**src/rtl/gate_seq_ctrl.sv**
```systemverilog
// ---------------------------------------------------------------------------
// gate_seq_ctrl
//   Programmable gate-pulse sequencer. A period/high-time counter drives a
//   registered gate, either as a continuous stream (burst == 0) or as a
//   counted burst of periods. Configuration arrives over a valid/ready port.
//   While a run is in progress the word waits in shadow registers and is
//   copied to the active registers only on a period wrap, so a running gate
//   never glitches.
//
//   Optional feature: define GATE_DLY_EN to add the cfg_delay port, the
//   delay_act register and the DELAY state (start-delay before RUN).
//
// Ports
//   clk        in   1   system clock, all logic on posedge
//   rst_n      in   1   asynchronous active-low reset
//   cfg_valid  in   1   config word valid
//   cfg_ready  out  1   config port can accept (no word pending)
//   cfg_period in   CW  period-1
//   cfg_high   in   CW  gate-high cycles per period (must be <= cfg_period)
//   cfg_burst  in   BW  periods per run, 0 = continuous
//   cfg_delay  in   CW  start delay in cycles (GATE_DLY_EN only)
//   cfg_err    out  1   one-cycle pulse: config word rejected
//   start      in   1   begin a run
//   stop       in   1   graceful stop (finish the current period)
//   gate_out   out  1   registered gate output
//   busy       out  1   run in progress (state != IDLE)
//   pulse_cnt  out  BW  completed periods in current/last run
//   done       out  1   one-cycle pulse when a run ends
// ---------------------------------------------------------------------------
module gate_seq_ctrl #(
    parameter int unsigned     CW         = 28,
    parameter int unsigned     BW         = 16,
    parameter logic [CW-1:0]   DEF_PERIOD = CW'(23),
    parameter logic [CW-1:0]   DEF_HIGH   = CW'(20)
) (
    input  logic          clk,
    input  logic          rst_n,
    input  logic          cfg_valid,
    output logic          cfg_ready,
    input  logic [CW-1:0] cfg_period,
    input  logic [CW-1:0] cfg_high,
    input  logic [BW-1:0] cfg_burst,
`ifdef GATE_DLY_EN
    input  logic [CW-1:0] cfg_delay,
`endif
    output logic          cfg_err,
    input  logic          start,
    input  logic          stop,
    output logic          gate_out,
    output logic          busy,
    output logic [BW-1:0] pulse_cnt,
    output logic          done
);

    typedef enum logic [1:0] {
        S_IDLE  = 2'd0,
        S_DELAY = 2'd1,
        S_RUN   = 2'd2,
        S_DRAIN = 2'd3
    } state_t;

    state_t        state, state_n;
    logic [CW-1:0] cnt, cnt_n;
    logic [CW-1:0] per_act, per_n, high_act, high_n;
    logic [BW-1:0] burst_act, burst_n;
    logic [CW-1:0] per_shd, per_shd_n, high_shd, high_shd_n;
    logic [BW-1:0] burst_shd, burst_shd_n;
    logic          pending, pending_n;
    logic [BW-1:0] pulse_n;
    logic          gate_n, done_n, err_n;
`ifdef GATE_DLY_EN
    logic [CW-1:0] delay_act, delay_n, delay_shd, delay_shd_n;
`endif

    logic          counting, wrap, burst_hit;
    logic [BW:0]   pulse_p1;
    logic [BW-1:0] pulse_sat;

    assign counting  = (state == S_RUN) || (state == S_DRAIN);
    assign wrap      = counting && (cnt == per_act);
    // One extra bit so the burst compare is exact even at the top of the range.
    assign pulse_p1  = {1'b0, pulse_cnt} + {{BW{1'b0}}, 1'b1};
    assign pulse_sat = pulse_p1[BW] ? pulse_cnt : pulse_p1[BW-1:0];
    assign burst_hit = (burst_act != '0) && (pulse_p1 == {1'b0, burst_act});

    assign cfg_ready = !pending;
    assign busy      = (state != S_IDLE);

    always_comb begin
        // NOTE: every signal gets a default before any branch, so no path
        // leaves one unassigned and no latch is inferred.
        state_n     = state;
        cnt_n       = cnt;
        pulse_n     = pulse_cnt;
        done_n      = 1'b0;
        err_n       = 1'b0;
        per_n       = per_act;
        high_n      = high_act;
        burst_n     = burst_act;
        per_shd_n   = per_shd;
        high_shd_n  = high_shd;
        burst_shd_n = burst_shd;
        pending_n   = pending;
`ifdef GATE_DLY_EN
        delay_n     = delay_act;
        delay_shd_n = delay_shd;
`endif

        case (state)
            S_IDLE: begin
                // start wins over a simultaneous stop.
                if (start) begin
                    cnt_n   = '0;
                    pulse_n = '0;
`ifdef GATE_DLY_EN
                    state_n = (delay_act != '0) ? S_DELAY : S_RUN;
`else
                    state_n = S_RUN;
`endif
                end
            end
`ifdef GATE_DLY_EN
            S_DELAY: begin
                if (stop) begin
                    state_n = S_IDLE;
                    done_n  = 1'b1;
                    pulse_n = '0;
                    cnt_n   = '0;
                end else if (cnt == delay_act - CW'(1)) begin
                    state_n = S_RUN;
                    cnt_n   = '0;
                end else begin
                    cnt_n = cnt + CW'(1);
                end
            end
`endif
            S_RUN, S_DRAIN: begin
                if (wrap) begin
                    cnt_n   = '0;
                    pulse_n = pulse_sat;
                    if ((state == S_DRAIN) || burst_hit) begin
                        state_n = S_IDLE;
                        done_n  = 1'b1;
                    end else if (stop) begin
                        state_n = S_DRAIN;
                    end
                end else begin
                    cnt_n = cnt + CW'(1);
                    if (stop) state_n = S_DRAIN;
                end
            end
            default: state_n = S_IDLE;
        endcase

        // A held word lands on the wrap edge and governs the next period; the
        // IDLE clause drains a word left behind by a run aborted from DELAY.
        if (pending && (wrap || (state == S_IDLE))) begin
            per_n     = per_shd;
            high_n    = high_shd;
            burst_n   = burst_shd;
`ifdef GATE_DLY_EN
            delay_n   = delay_shd;
`endif
            pending_n = 1'b0;
        end

        // Transfer only when no word is pending, so this never collides with
        // the shadow copy above.
        if (cfg_valid && !pending) begin
            if (cfg_high > cfg_period) begin
                err_n = 1'b1;
            end else if (state == S_IDLE) begin
                per_n   = cfg_period;
                high_n  = cfg_high;
                burst_n = cfg_burst;
`ifdef GATE_DLY_EN
                delay_n = cfg_delay;
`endif
            end else begin
                per_shd_n   = cfg_period;
                high_shd_n  = cfg_high;
                burst_shd_n = cfg_burst;
`ifdef GATE_DLY_EN
                delay_shd_n = cfg_delay;
`endif
                pending_n   = 1'b1;
            end
        end

        // Gate is computed from next-state values so the register output is
        // aligned with the counter it describes.
        gate_n = ((state_n == S_RUN) || (state_n == S_DRAIN)) && (cnt_n < high_n);
    end

    always_ff @(posedge clk or negedge rst_n) begin
        if (!rst_n) begin
            state     <= S_IDLE;
            cnt       <= '0;
            per_act   <= DEF_PERIOD;
            high_act  <= DEF_HIGH;
            burst_act <= '0;
            per_shd   <= '0;
            high_shd  <= '0;
            burst_shd <= '0;
            pending   <= 1'b0;
            pulse_cnt <= '0;
            gate_out  <= 1'b0;
            done      <= 1'b0;
            cfg_err   <= 1'b0;
`ifdef GATE_DLY_EN
            delay_act <= '0;
            delay_shd <= '0;
`endif
        end else begin
            // NOTE: non-blocking assignments keep every register updating from
            // the same pre-edge values, independent of statement order.
            state     <= state_n;
            cnt       <= cnt_n;
            per_act   <= per_n;
            high_act  <= high_n;
            burst_act <= burst_n;
            per_shd   <= per_shd_n;
            high_shd  <= high_shd_n;
            burst_shd <= burst_shd_n;
            pending   <= pending_n;
            pulse_cnt <= pulse_n;
            gate_out  <= gate_n;
            done      <= done_n;
            cfg_err   <= err_n;
`ifdef GATE_DLY_EN
            delay_act <= delay_n;
            delay_shd <= delay_shd_n;
`endif
        end
    end

endmodule
```
**config.mk**
```make
export PLATFORM = ihp-sg13g2
export DESIGN_NAME = gate_seq_ctrl
export DESIGN_NICKNAME = d
export VERILOG_FILES = /design/src/rtl/gate_seq_ctrl.sv
export SDC_FILE = /design/constraint.sdc
export NUM_CORES = 1
export LEC_CHECK = 0
export BUFFER_PORTS_ARGS = -buffer_cell sg13g2_buf_4
export CAP_MARGIN = 10
export CORE_MARGIN = 22
export CORE_UTILIZATION = 61
export DETAILED_ROUTE_END_ITERATION = 10
export MAX_ROUTING_LAYER = Metal4
export PLACE_DENSITY = 0.93
export SYNTH_ARGS = -nofsm -noshare
export SYNTH_HDL_FRONTEND = slang
export SYNTH_SLANG_ARGS = --single-unit
```
**constraint.sdc**
```tcl
create_clock -name clk -period 3.1 [get_ports clk]
set_input_delay 0.155 -clock clk [delete_from_list [all_inputs] [get_ports clk]]
set_output_delay 0.155 -clock clk [all_outputs]
set_load 0.005 [all_outputs]
```
Word-level counts from Yosys, hierarchy flattened --
Index checks and enable logic that the tools add are counted. W data, S select, Z words.
Word-level totals: register bits 194, bits in latches 0, RAM bits 0, memory bits (read-only) 0, input port bits 77, output and inout port bits 21, logic and storage cells 78, memories kept 0
Cells by class: add/subtract/negate cells 2, $mul 0, divide/modulo/power cells 0, magnitude comparators 2, eq/ne operators 9, shifts and indexed selects 0, mux-type cells 33, bitwise logic cells 2, reductions and logical operators 17
Operator list (number):
- $mux W28 | 10
- $mux W16 | 7
- $pmux W28 S2 | 1
- $pmux W16 S2 | 1
- $add A28 B1 Y28 const B | 1
- $eq A28 B28 Y1 | 1
- $gt A28 B28 Y1 | 1
- $lt A28 B28 Y1 | 1
- $add A16 B1 Y17 const B | 1
- $eq A17 B16 Y1 | 1
- $reduce_bool A16 Y1 | 1
- $mux W1 | 9
- $eq A2 B2 Y1 const B | 4
- $mux W2 | 4
- $ne A2 B2 Y1 const B | 3
- $logic_and A1 B1 Y1 | 5
- $logic_or A1 B1 Y1 | 4
- $pmux W2 S2 | 1
- $reduce_and A4 Y1 | 1
- $reduce_bool A2 Y1 | 2
- $reduce_and A3 Y1 | 1
- $logic_not A2 Y1 | 1
- $not A1 Y1 | 2
- $reduce_or A2 Y1 | 1
- $logic_not A1 Y1 | 1

Longest topological paths before layout --
Gate-level depths: netlist (run 1).
word-level depth 11, depth in mapped cells 19, gate-level depth less buffers 15

Worst setup path after synthesis (run 1) --
Ideal clock, no wire load.
path type input -> register, start in cfg_high[20], end reg gate_out, library setup time 0.123 ns, data arrival time 2.209 ns, required time 2.977 ns, setup slack 0.769 ns, cell stages on the path 18, buffers on the path 4, path through buf_2 > xor2_1 > nor4_2 > nand3b_1 > or3_1 > buf_4 > a21o_1 > a21o_1 > buf_8 > nand2_2 > buf_4 > mux2_1 > a221oi_1 > and4_1 > a21oi_1 > a221oi_1 > a21o_1 > a21oi_1
Between the ends: longest elaborated chain between the ends 5, elaborated cells on any way between the ends 6, classes of those cells 2 x order compare; 3 x mux; 1 x reduce/logical
RTL lines:
- start, declared | line 41 | input logic [CW-1:0] cfg_high,
- $gt A28 B28 Y1 | line 170 | if (cfg_high > cfg_period) begin
- $mux W28 | line 170
- $mux W28 | line 169 | if (cfg_valid && !pending) begin
- via high_n[16] | line 64 | logic [CW-1:0] per_act, per_n, high_act, high_n;
- $lt A28 B28 Y1 | line 192 | gate_n = ((state_n == S_RUN) || (state_n == S_DRAIN)) && (cnt_n < high_n);
- $logic_and A1 B1 Y1 | line 192
- via gate_n | line 70 | logic gate_n, done_n, err_n;
- end signal, assigned | line 227 | gate_out <= gate_n;
- end, declared | line 49 | output logic gate_out,
The timed path passes the listed nets, and every way through them passes these cells. A chain may end at the register's enable or synchronous reset.

Final worst setup path (run 1) --
start in cfg_high[12], end reg gate_out
Between the ends: longest elaborated chain between the ends 5, elaborated cells on any way between the ends 6, classes of those cells 2 x order compare; 3 x mux; 1 x reduce/logical
RTL lines (line):
- $gt A28 B28 Y1 / $mux W28 (equally long branches) | 170, 172
- $mux W28 (*) | 170
- $mux W28 (*) | 169
- $lt A28 B28 Y1 (*) | 192
- $logic_and A1 B1 Y1 (*) | 192
- via gate_n | 70
Mark *: on every way through the listed nets, which the timed path passes. The rest lies on a longest branch.

==> flow_summary.ini, run 1 <==
[pwr]
ir_worst_vdd_mv = 3.95
leakagePower_nw = 817
power.density_nw_per_um2 = 243

[die]
dieArea_sq_um = 52900
rows = 49
core_sq_um = 34400
initial_core_util = 0.613
fp.dieW_um = 230
fp.dieH_um = 230
nWellTaps = 0
ios = 98

[finish]
layout-drive-gt1-share = 0.121
diodes = 0
design_area_sq_um = 25100
fillers = 1267
nets = 1641
area_delta_synth_final_pct = 19.2

[worst_setup_path]
cpLargestDelayFamily = compound AO/OA/AOI/OAI gates
path_cells = dlygate4sd3_1 -> buf_4 -> inv_1 -> nor2_1 -> a221oi_1 -> nor4_2 -> nor4_1 -> a21o_1 -> buf_2 -> buf_2 -> a221oi_1 -> or4_1 -> a221oi_1 -> and4_1 -> o21ai_1 -> nor4_2 -> a21o_1 -> a21oi_1
r2r-start = cnt[22]
endpoint_kind = flip-flop
crit_slowest_cell = dlygate4sd3_1
cp-startpoint = cfg_high[12]
rrSetupSlack_ns = 0.07
worst-path-stages = 18
crit_end = gate_out
r2r-end = gate_out
critPathMostFrequentCell = a221oi_1
cp_max_fo = 8
rr_worst_depth = 15
cp.arrival_ns = 3.31
required_ns = 3.35
path_class = in -> reg
startpoint_type = input port
critPathMaxStageDelay_ns = 0.37
crit_buf_inv = 5

[place]
dp_hpwl_um = 36900
place_area_sq_um = 22300
place_congestion = 0.659
io_buffers = 97

[sta]
holdWs_ns = 0.00741
hold_viol = 0
period_needed_ns = 3.06
max_freq_mhz = 327
worstMarginPinSlew_ns = 0.468
skew_ns = 0.0101
finalCritPeriodShare = 0.986
setup_violations = 0
slew_headroom = 0.813
drv_fanout = 1
final.setup.tns_ns = 0
drv_slew = 0

[routing]
wl_metal3_um = 22600
post_drt_wl_per_cell_um = 37.0
vias = 12300
first_pass_iters = 5
route.detailed.drc = 0
postRouteAntennaNets = 0
wl_metal2_um = 25800
dr_wl_metal4_um = 9370
wl_um = 57800
drt_iter0_drc = 1347
viasPerCell = 7.87

[logic_synthesis]
ys_seq_elements = 194
synth-main-ff-cell = dfrbpq_1
yosys-top-cells-count = dfrbpq_1 (194), nand2_1 (175), o21ai_1 (98), inv_1 (78), mux2_1 (76)
yosysMostFrequentCell = dfrbpq_1
syn_inst = 1316
synth.top_cell.area_share = 0.451
ys_warn_count = 1
synth.distinct_cells = 34
ys_seq_area_frac = 0.451
synth_nets = 1393
avgSynthCellArea_sq_um = 16.0
yosys.area.top_type = dfrbpq_1
synth_area_sq_um = 21100
ys_top_cells_by_area = dfrbpq_1 (45%), mux2_1 (6.5%), nand2_1 (6.0%)

[clock_network]
clkSinkCount = 194
clk_pin_slew_worst_paths_ns = 0.04
clockBufferDepth = 3
cts_max_level = 5
numCtsBuffers = 49
cts_root_buf = buf_8
clock_latency_ns = 0.38
cts_tree = done

[status]
violations = fanout limit
status = complete, but fails checks

[global_routing]
gr-usage-all-layers = 0.196
grt-ovfl-total = 0
grt_pass1_vias = 11300
grt_pass1_wl_um = 84500
antenna_found_initial = 0
grt_start_max_net_pins = 17

[min_path]
min_path_type = in -> reg
hold-path-cell-count = 3

[job]
maxCapViolations = 0
[layout make-up]
| cell class | count | area, sq um | area share |
|---|---|---|---|
| inverter | 78 | 425 | 0.0169 |
| multi-input combinational | 934 | 10000 | 0.399 |
| sequential | 194 | 9500 | 0.378 |
| clock buffer | 49 | 1500 | 0.0599 |
| clock inverter | 2 | 10.9 | 0.000433 |
| timing repair buffer | 307 | 3660 | 0.146 |
[cells in the final DEF (no fill, tap or decap), types with 31 or more instances in the layout]
cell type	instances
nand3_1	43
nor3_1	41
a22oi_1	70
xnor2_1	45
o21ai_1	98
buf_8	36
a21o_1	31
dlygate4sd3_1	67
buf_1	117
a21oi_1	53
mux2_1	76
buf_4	103
nand2_1	175
inv_1	80
dfrbpq_1	194
nand4_1	34
nor2_1	44
nand2b_1	42
[metal layers]
layer	up-vias	GRT usage	share of wire
Metal2	5745	0.363	0.45
Metal3	1288	0.191	0.39
Metal1	5270	-	-
Metal5	-	-	0
Metal4	0	0.0346	0.16
[metrics by stage]
stage                     std cells  total power, mW  setup slack (ns)   util
after detailed placement       1432             3.68            -0.168  0.650
after global placement         1432             3.67           -0.0235  0.650
final                          1564             6.11            0.0421  0.730
after CTS                      1550             6.04            0.0132  0.725
after floorplan                1316             3.54             0.769      -
after global routing           1564             6.21           -0.0346  0.730
[worst reg2reg max path, stage by stage (launching register included)]
cell and delay [ns]:
dfrbpq_1 0.23, xnor2_1 0.20, nand4_1 0.24, nor4_2 0.30, a21oi_2 0.14, nor2_1 0.16
buf_1 0.24, mux2_1 0.15, a21o_1 0.13, nand2_1 0.21, a221oi_1 0.25, nand2b_1 0.13
o21ai_1 0.15, nand3_1 0.16, a21o_1 0.14, a21oi_1 0.07
[kinds of logic (layout without fill, tap and decap cells)]
group                  Yosys count  count (layout)  share of synthesized area
AO/OA/AOI/OAI                  283             283                      0.141
XOR/XNOR                        73              73                     0.0503
flip-flops                     194             194                      0.451
multiplexers                    76              76                     0.0654
buffers and inverters          188             436                     0.0753
AND/OR/NAND/NOR                502             502                      0.217
[state kept, by name (all words and copies together), names as in the netlist]
signal / count
gate_out: 1
pending: 1
pulse_cnt: 16
high_act: 28
done: 1
cfg_err: 1
high_shd: 28
per_shd: 28
burst_act: 16
state: 2
burst_shd: 16
per_act: 28
cnt: 28
[how the worst min path moves through the flow]
stage                              start            end  slack (ns)
final                     cfg_period[21]    per_act[21]       0.007
after global routing      cfg_period[21]    per_act[21]       0.003
after CTS                   cfg_high[20]   high_act[20]       0.002
after detailed placement    high_shd[11]   high_shd[11]        0.28
after global placement      high_shd[11]   high_shd[11]        0.27
after floorplan                    start  pulse_cnt[15]        0.23
[power by group]
part	switching [mW]	internal (mW)
Combinational	0.169	0.160
Clock	0.845	1.54
Sequential	0.0204	3.38
Total	1.03	5.08
[repair_timing]
item,4_1_cts,5_1_grt
hold buffers,67,0
setup buffers,0,14
setup endpoints to repair,0,4
hold endpoints to repair,84,0
gates resized for setup,0,3
(Power assumes the default switching activity.)
==> run 2: changes to the inputs <==
BUFFER_PORTS_ARGS = default   (was -buffer_cell sg13g2_buf_4)
CORE_UTILIZATION = 63   (was 61)
DONT_BUFFER_PORTS = 1   (was default)
PLACE_DENSITY = 0.92   (was 0.93)
==> run 2 against run 1 <==
The flow finishes with violations (hold timing, fanout limit); combinational power is 33% lower; wire length is 8.1% lower; critical path depth stayed put; setup slack better by 0.070 ns; die area is 2.6% lower; non-clock buffer count is 119 lower; via count is 6.0% lower; hold slack worse by 0.079 ns; design area is 6.0% lower; clock power is 2% lower; flip-flop and latch count stayed put; register-to-register slack better by 0.10 ns; largest power group unchanged; highest routed layer unchanged.
==> flow_summary.ini, run 2 (same netlist as run 1, synthesis figures left out) <==
[status]
status = complete, but fails checks
violations = hold timing, fanout limit

[clock_network]
clk_pin_slew_worst_paths_ns = 0.03
clkSinkCount = 194
numCtsBuffers = 49
cts_max_level = 5
clock_latency_ns = 0.38
cts_tree = done
cts_root_buf = buf_8
clockBufferDepth = 3

[sta]
worstMarginPinSlew_ns = 0.452
slew_headroom = 0.820
setup_violations = 0
period_needed_ns = 2.99
drv_slew = 0
drv_fanout = 1
skew_ns = 0.0206
finalCritPeriodShare = 0.964
hold_viol = 75
max_freq_mhz = 335
holdWs_ns = -0.0712
worst_slack_ns = 0.112
final.setup.tns_ns = 0

[routing]
postRouteAntennaNets = 0
viasPerCell = 8.01
dr_wl_metal4_um = 6840
wl_metal3_um = 21900
post_drt_wl_per_cell_um = 36.8
wl_metal2_um = 24500
drt_iter0_drc = 1218
wl_um = 53200
vias = 11600
route.detailed.drc = 0
first_pass_iters = 5

[global_routing]
grt_pass1_vias = 10600
grt_start_max_net_pins = 172
gr-usage-all-layers = 0.187
grt-ovfl-total = 0
antenna_found_initial = 0
grt_pass1_wl_um = 79600

[die]
nWellTaps = 0
dieArea_sq_um = 51500
fp.dieH_um = 227
core_sq_um = 33100
ios = 98
rows = 48
initial_core_util = 0.637
fp.dieW_um = 227

[pwr]
p_sw_uw = 927
p_int_mw = 5.03
share_comb_of_total_power = 0.037
power_switching_share = 0.156
clockPowerShare = 0.392
leakagePower_nw = 793
ir_worst_vdd_mv = 4.17
power.density_nw_per_um2 = 252
p_seq_frac = 0.571

[place]
dp_hpwl_um = 34200
io_buffers = 0
dp_worst_setup_slack_ns = 0.173
place_congestion = 0.694
place_area_sq_um = 20700

[worst_setup_path]
startpoint_type = input port
endpoint_kind = flip-flop
cp.arrival_ns = 3.22
rr_worst_depth = 17
r2r-start = cnt[2]
required_ns = 3.33
cp_max_fo = 8
path_class = in -> reg
cp-startpoint = cfg_high[26]
r2r-end = gate_out
rrSetupSlack_ns = 0.17

[finish]
area_delta_synth_final_pct = 12.1
nets = 1522
final_cell_mix = dfrbpq_1 (194), nand2_1 (175), o21ai_1 (98)
final_common_cell = dfrbpq_1
layout-drive-gt1-share = 0.0616
diodes = 0
fin_util = 0.714
design_area_sq_um = 23600

[job]
maxCapViolations = 0

[min_path]
min_path_type = in -> async
## run 2: changes by cell type in the layout (fill, tap and decap cells not counted), sizes merged
cell / delta
buf: -130
dlygate4sd3: +11
## run 2: worst max-delay path by stage
stage	endpoint	slack (ns)
final	gate_out	0.11
after global routing	gate_out	-0.009
after CTS	gate_out	0.07
after detailed placement	gate_out	0.17
after global placement	gate_out	0.15
after floorplan	gate_out	0.77
## run 2: final cells by class
type,instances,area [sq um]
timing repair buffer,188,2180
fill,1289,9460
clock buffer,49,1500
inverter,78,425
multi-input combinational,934,10000
sequential,194,9500
clock inverter,2,10.9
## run 2: power by group through the flow
stage / clock network, mW / logic (mW) / registers, mW
CTS: 2.31 / 0.209 / 3.40
floorplan: 0 / 0.111 / 3.43
global placement: 0 / 0.126 / 3.43
detailed placement: 0 / 0.132 / 3.43
global route: 2.42 / 0.236 / 3.41
finish: 2.34 / 0.222 / 3.40
## run 2: through the flow
step	hold WS, ns	cells	total power [mW]
after global routing	0.0292	1445	6.06
after CTS	0.00755	1434	5.92
after floorplan	0.227	1316	3.54
after detailed placement	0.234	1305	3.56
after global placement	0.233	1305	3.56
final	-0.0712	1445	5.96
## run 2: critical path, stage by stage
cell and delay, ns:
dlygate4sd3_1 0.38, inv_1 0.12, a221oi_1 0.14, o21ai_1 0.31, nand3_1 0.17, nor4_1 0.22
a21o_1 0.24, buf_1 0.20, buf_1 0.20, buf_1 0.14, nand3_1 0.15, and3_1 0.13
a21oi_1 0.14, nand3_1 0.12, a21oi_1 0.10, a221oi_1 0.09, a21o_1 0.14, a21oi_1 0.08
## run 2: timing repair
item | CTS | global route
endpoints found under the setup margin | 0 | 1
setup buffers | 0 | 8
hold buffers | 78 | 0
resized for setup | 0 | 5
hold endpoints to repair | 134 | 0
## run 2: per-layer routing
metal / share of wire / track usage / up-vias
Metal1: - / - / 5038
Metal2: 0.46 / 0.350 / 5507
Metal3: 0.41 / 0.190 / 1023
Metal4: 0.13 / 0.0183 / 0
Metal5: 0 / - / -
==> run 3: changes to the inputs <==
clock period = 2.98 ns   (was 3.1 ns; I/O delays follow)
==> run 3 against run 2 <==
The flow still finishes with violations (hold timing, fanout limit); sequential share of layout area up 0.11 points; final cell count down 0.35%; sequential power up 4%; critical path depth fell by 1; register-to-register slack worse by 0.07 ns; clock power increased by 4%; power grew 3.9%; clock-buffer cell count did not move; global-route usage decreased by 0.12 points; setup slack worse by 0.013 ns; hold slack lost 0.031 ns.
==> flow_summary.ini, run 3 (same netlist as run 1, synthesis figures left out) <==
[sta]
setup_violations = 0
worstMarginPinSlew_ns = 0.474
period_needed_ns = 2.88
finalCritPeriodShare = 0.967
drv_fanout = 1
rsz0062_at_grt = no
holdWs_ns = -0.102
slew_headroom = 0.811
max_freq_mhz = 347
hold_viol = 145
drv_slew = 0
skew_ns = 0.0145
final.setup.tns_ns = 0

[worst_setup_path]
cp.arrival_ns = 3.13
rrSetupSlack_ns = 0.1
r2r-start = cnt[1]
path_class = reg -> reg
cp_max_fo = 8
required_ns = 3.23
endpoint_kind = flip-flop
r2r-end = gate_out
startpoint_type = flip-flop
rr_worst_depth = 17

[global_routing]
gr-usage-all-layers = 0.185
grt_pass1_wl_um = 79300
antenna_found_initial = 0
grt-ovfl-total = 0
grt_pass1_vias = 10700
grt_start_max_net_pins = 193

[routing]
postRouteAntennaNets = 0
wl_metal3_um = 21600
dr_wl_metal4_um = 6890
wl_um = 52300
drt_iter0_drc = 1173
first_pass_iters = 5
top_layer = Metal4
vias = 11300
viasPerCell = 7.87
route.detailed.drc = 0
wl_metal2_um = 23700
post_drt_wl_per_cell_um = 36.3

[pwr]
power.density_nw_per_um2 = 263
p_int_mw = 5.24
finalPower_mw = 6.20
leakagePower_nw = 796
power_switching_share = 0.155
share_comb_of_total_power = 0.036
ir_worst_vdd_mv = 6.20
clockPowerShare = 0.392
p_seq_frac = 0.571
p_sw_uw = 960

[clock_network]
numCtsBuffers = 49
clockBufferDepth = 3
cts_root_buf = buf_8
cts_max_level = 5
clock_latency_ns = 0.38
clkSinkCount = 194
clk_pin_slew_worst_paths_ns = 0.03
cts_tree = done

[place]
io_buffers = 0
place_congestion = 0.655
dp_hpwl_um = 34600

[status]
status = complete, but fails checks
violations = hold timing, fanout limit

[die]
nWellTaps = 0
core_sq_um = 33100
ios = 98
dieArea_sq_um = 51500
fp.dieH_um = 227
rows = 48
initial_core_util = 0.637
fp.dieW_um = 227

[min_path]
min_path_type = in -> async

[finish]
nets = 1517
fillers = 1312
diodes = 0
area_delta_synth_final_pct = 11.8
final_cell_mix = dfrbpq_1 (194), nand2_1 (175), o21ai_1 (98)
layout-drive-gt1-share = 0.0590
seq_area_sq_um = 9500
multi_input_area_sq_um = 10000
fin_util = 0.712
final_common_cell = dfrbpq_1

[job]
maxCapViolations = 0
==> run 3: worst max path at each step <==
stage              startpoint  endpoint  slack (ns)  cells past startpoint
4_1_cts                cnt[8]  gate_out        0.15                     15
3_5_place_dp   cfg_period[27]  gate_out        0.10                     17
5_1_grt                cnt[1]  gate_out       0.003                     17
2_1_floorplan    cfg_high[20]  gate_out        0.65                     18
3_3_place_gp     cfg_high[24]  gate_out        0.20                     18
6_report               cnt[1]  gate_out         0.1                     17
==> run 3: what timing repair did <==
item / CTS / global route
gates resized for setup: 0 / 4
hold buffers: 78 / 0
setup buffers: 0 / 2
endpoints found under the setup margin: 0 / 1
hold endpoints to repair: 137 / 0
==> run 3: through the flow <==
stage          hold WS [ns]  setup WS (ns)  cell area (sq um)  std cells
2_1_floorplan         0.221          0.655              21100       1316
4_1_cts             0.00908          0.151              23500       1438
5_1_grt             0.00880        0.00313              23600       1440
3_5_place_dp          0.229          0.104              20700       1309
6_report             -0.102         0.0988              23600       1440
3_3_place_gp          0.229          0.202              20700       1309
==> run 3: power by group through the flow <==
stage,combinational [mW],clock (mW),sequential [mW]
after floorplan,0.115,0,3.56
after global placement,0.129,0,3.57
after detailed placement,0.135,0,3.57
after CTS,0.214,2.41,3.54
after global routing,0.239,2.54,3.54
final,0.225,2.43,3.54
==> run 3: critical path, stage by stage, from the launching register on <==
cell and delay [ns]:
dfrbpq_1 0.25, xor2_1 0.21, nand4_1 0.12, buf_2 0.12, nor4_2 0.25, a21oi_2 0.22
buf_2 0.18, buf_2 0.13, nand2_1 0.07, a21oi_1 0.18, nor4_1 0.17, or3_1 0.15
nand4_1 0.13, and4_1 0.14, o21ai_1 0.07, nand3_1 0.14, a21o_1 0.15, a21oi_1 0.07
==> run 3: layout make-up <==
type / instances / area share
repair buffers: 183 / 0.0895
clock inverters: 2 / 0.000462
inverters: 78 / 0.0180
flip-flops and latches: 194 / 0.403
clock buffers: 49 / 0.0638
multi-input cells: 934 / 0.425
==> run 3: layer usage <==
| layer | track usage | up-vias |
|---|---|---|
| Metal1 | - | 5021 |
| Metal2 | 0.340 | 5307 |
| Metal3 | 0.192 | 1009 |
| Metal4 | 0.0228 | 0 |
| Metal5 | - | - |
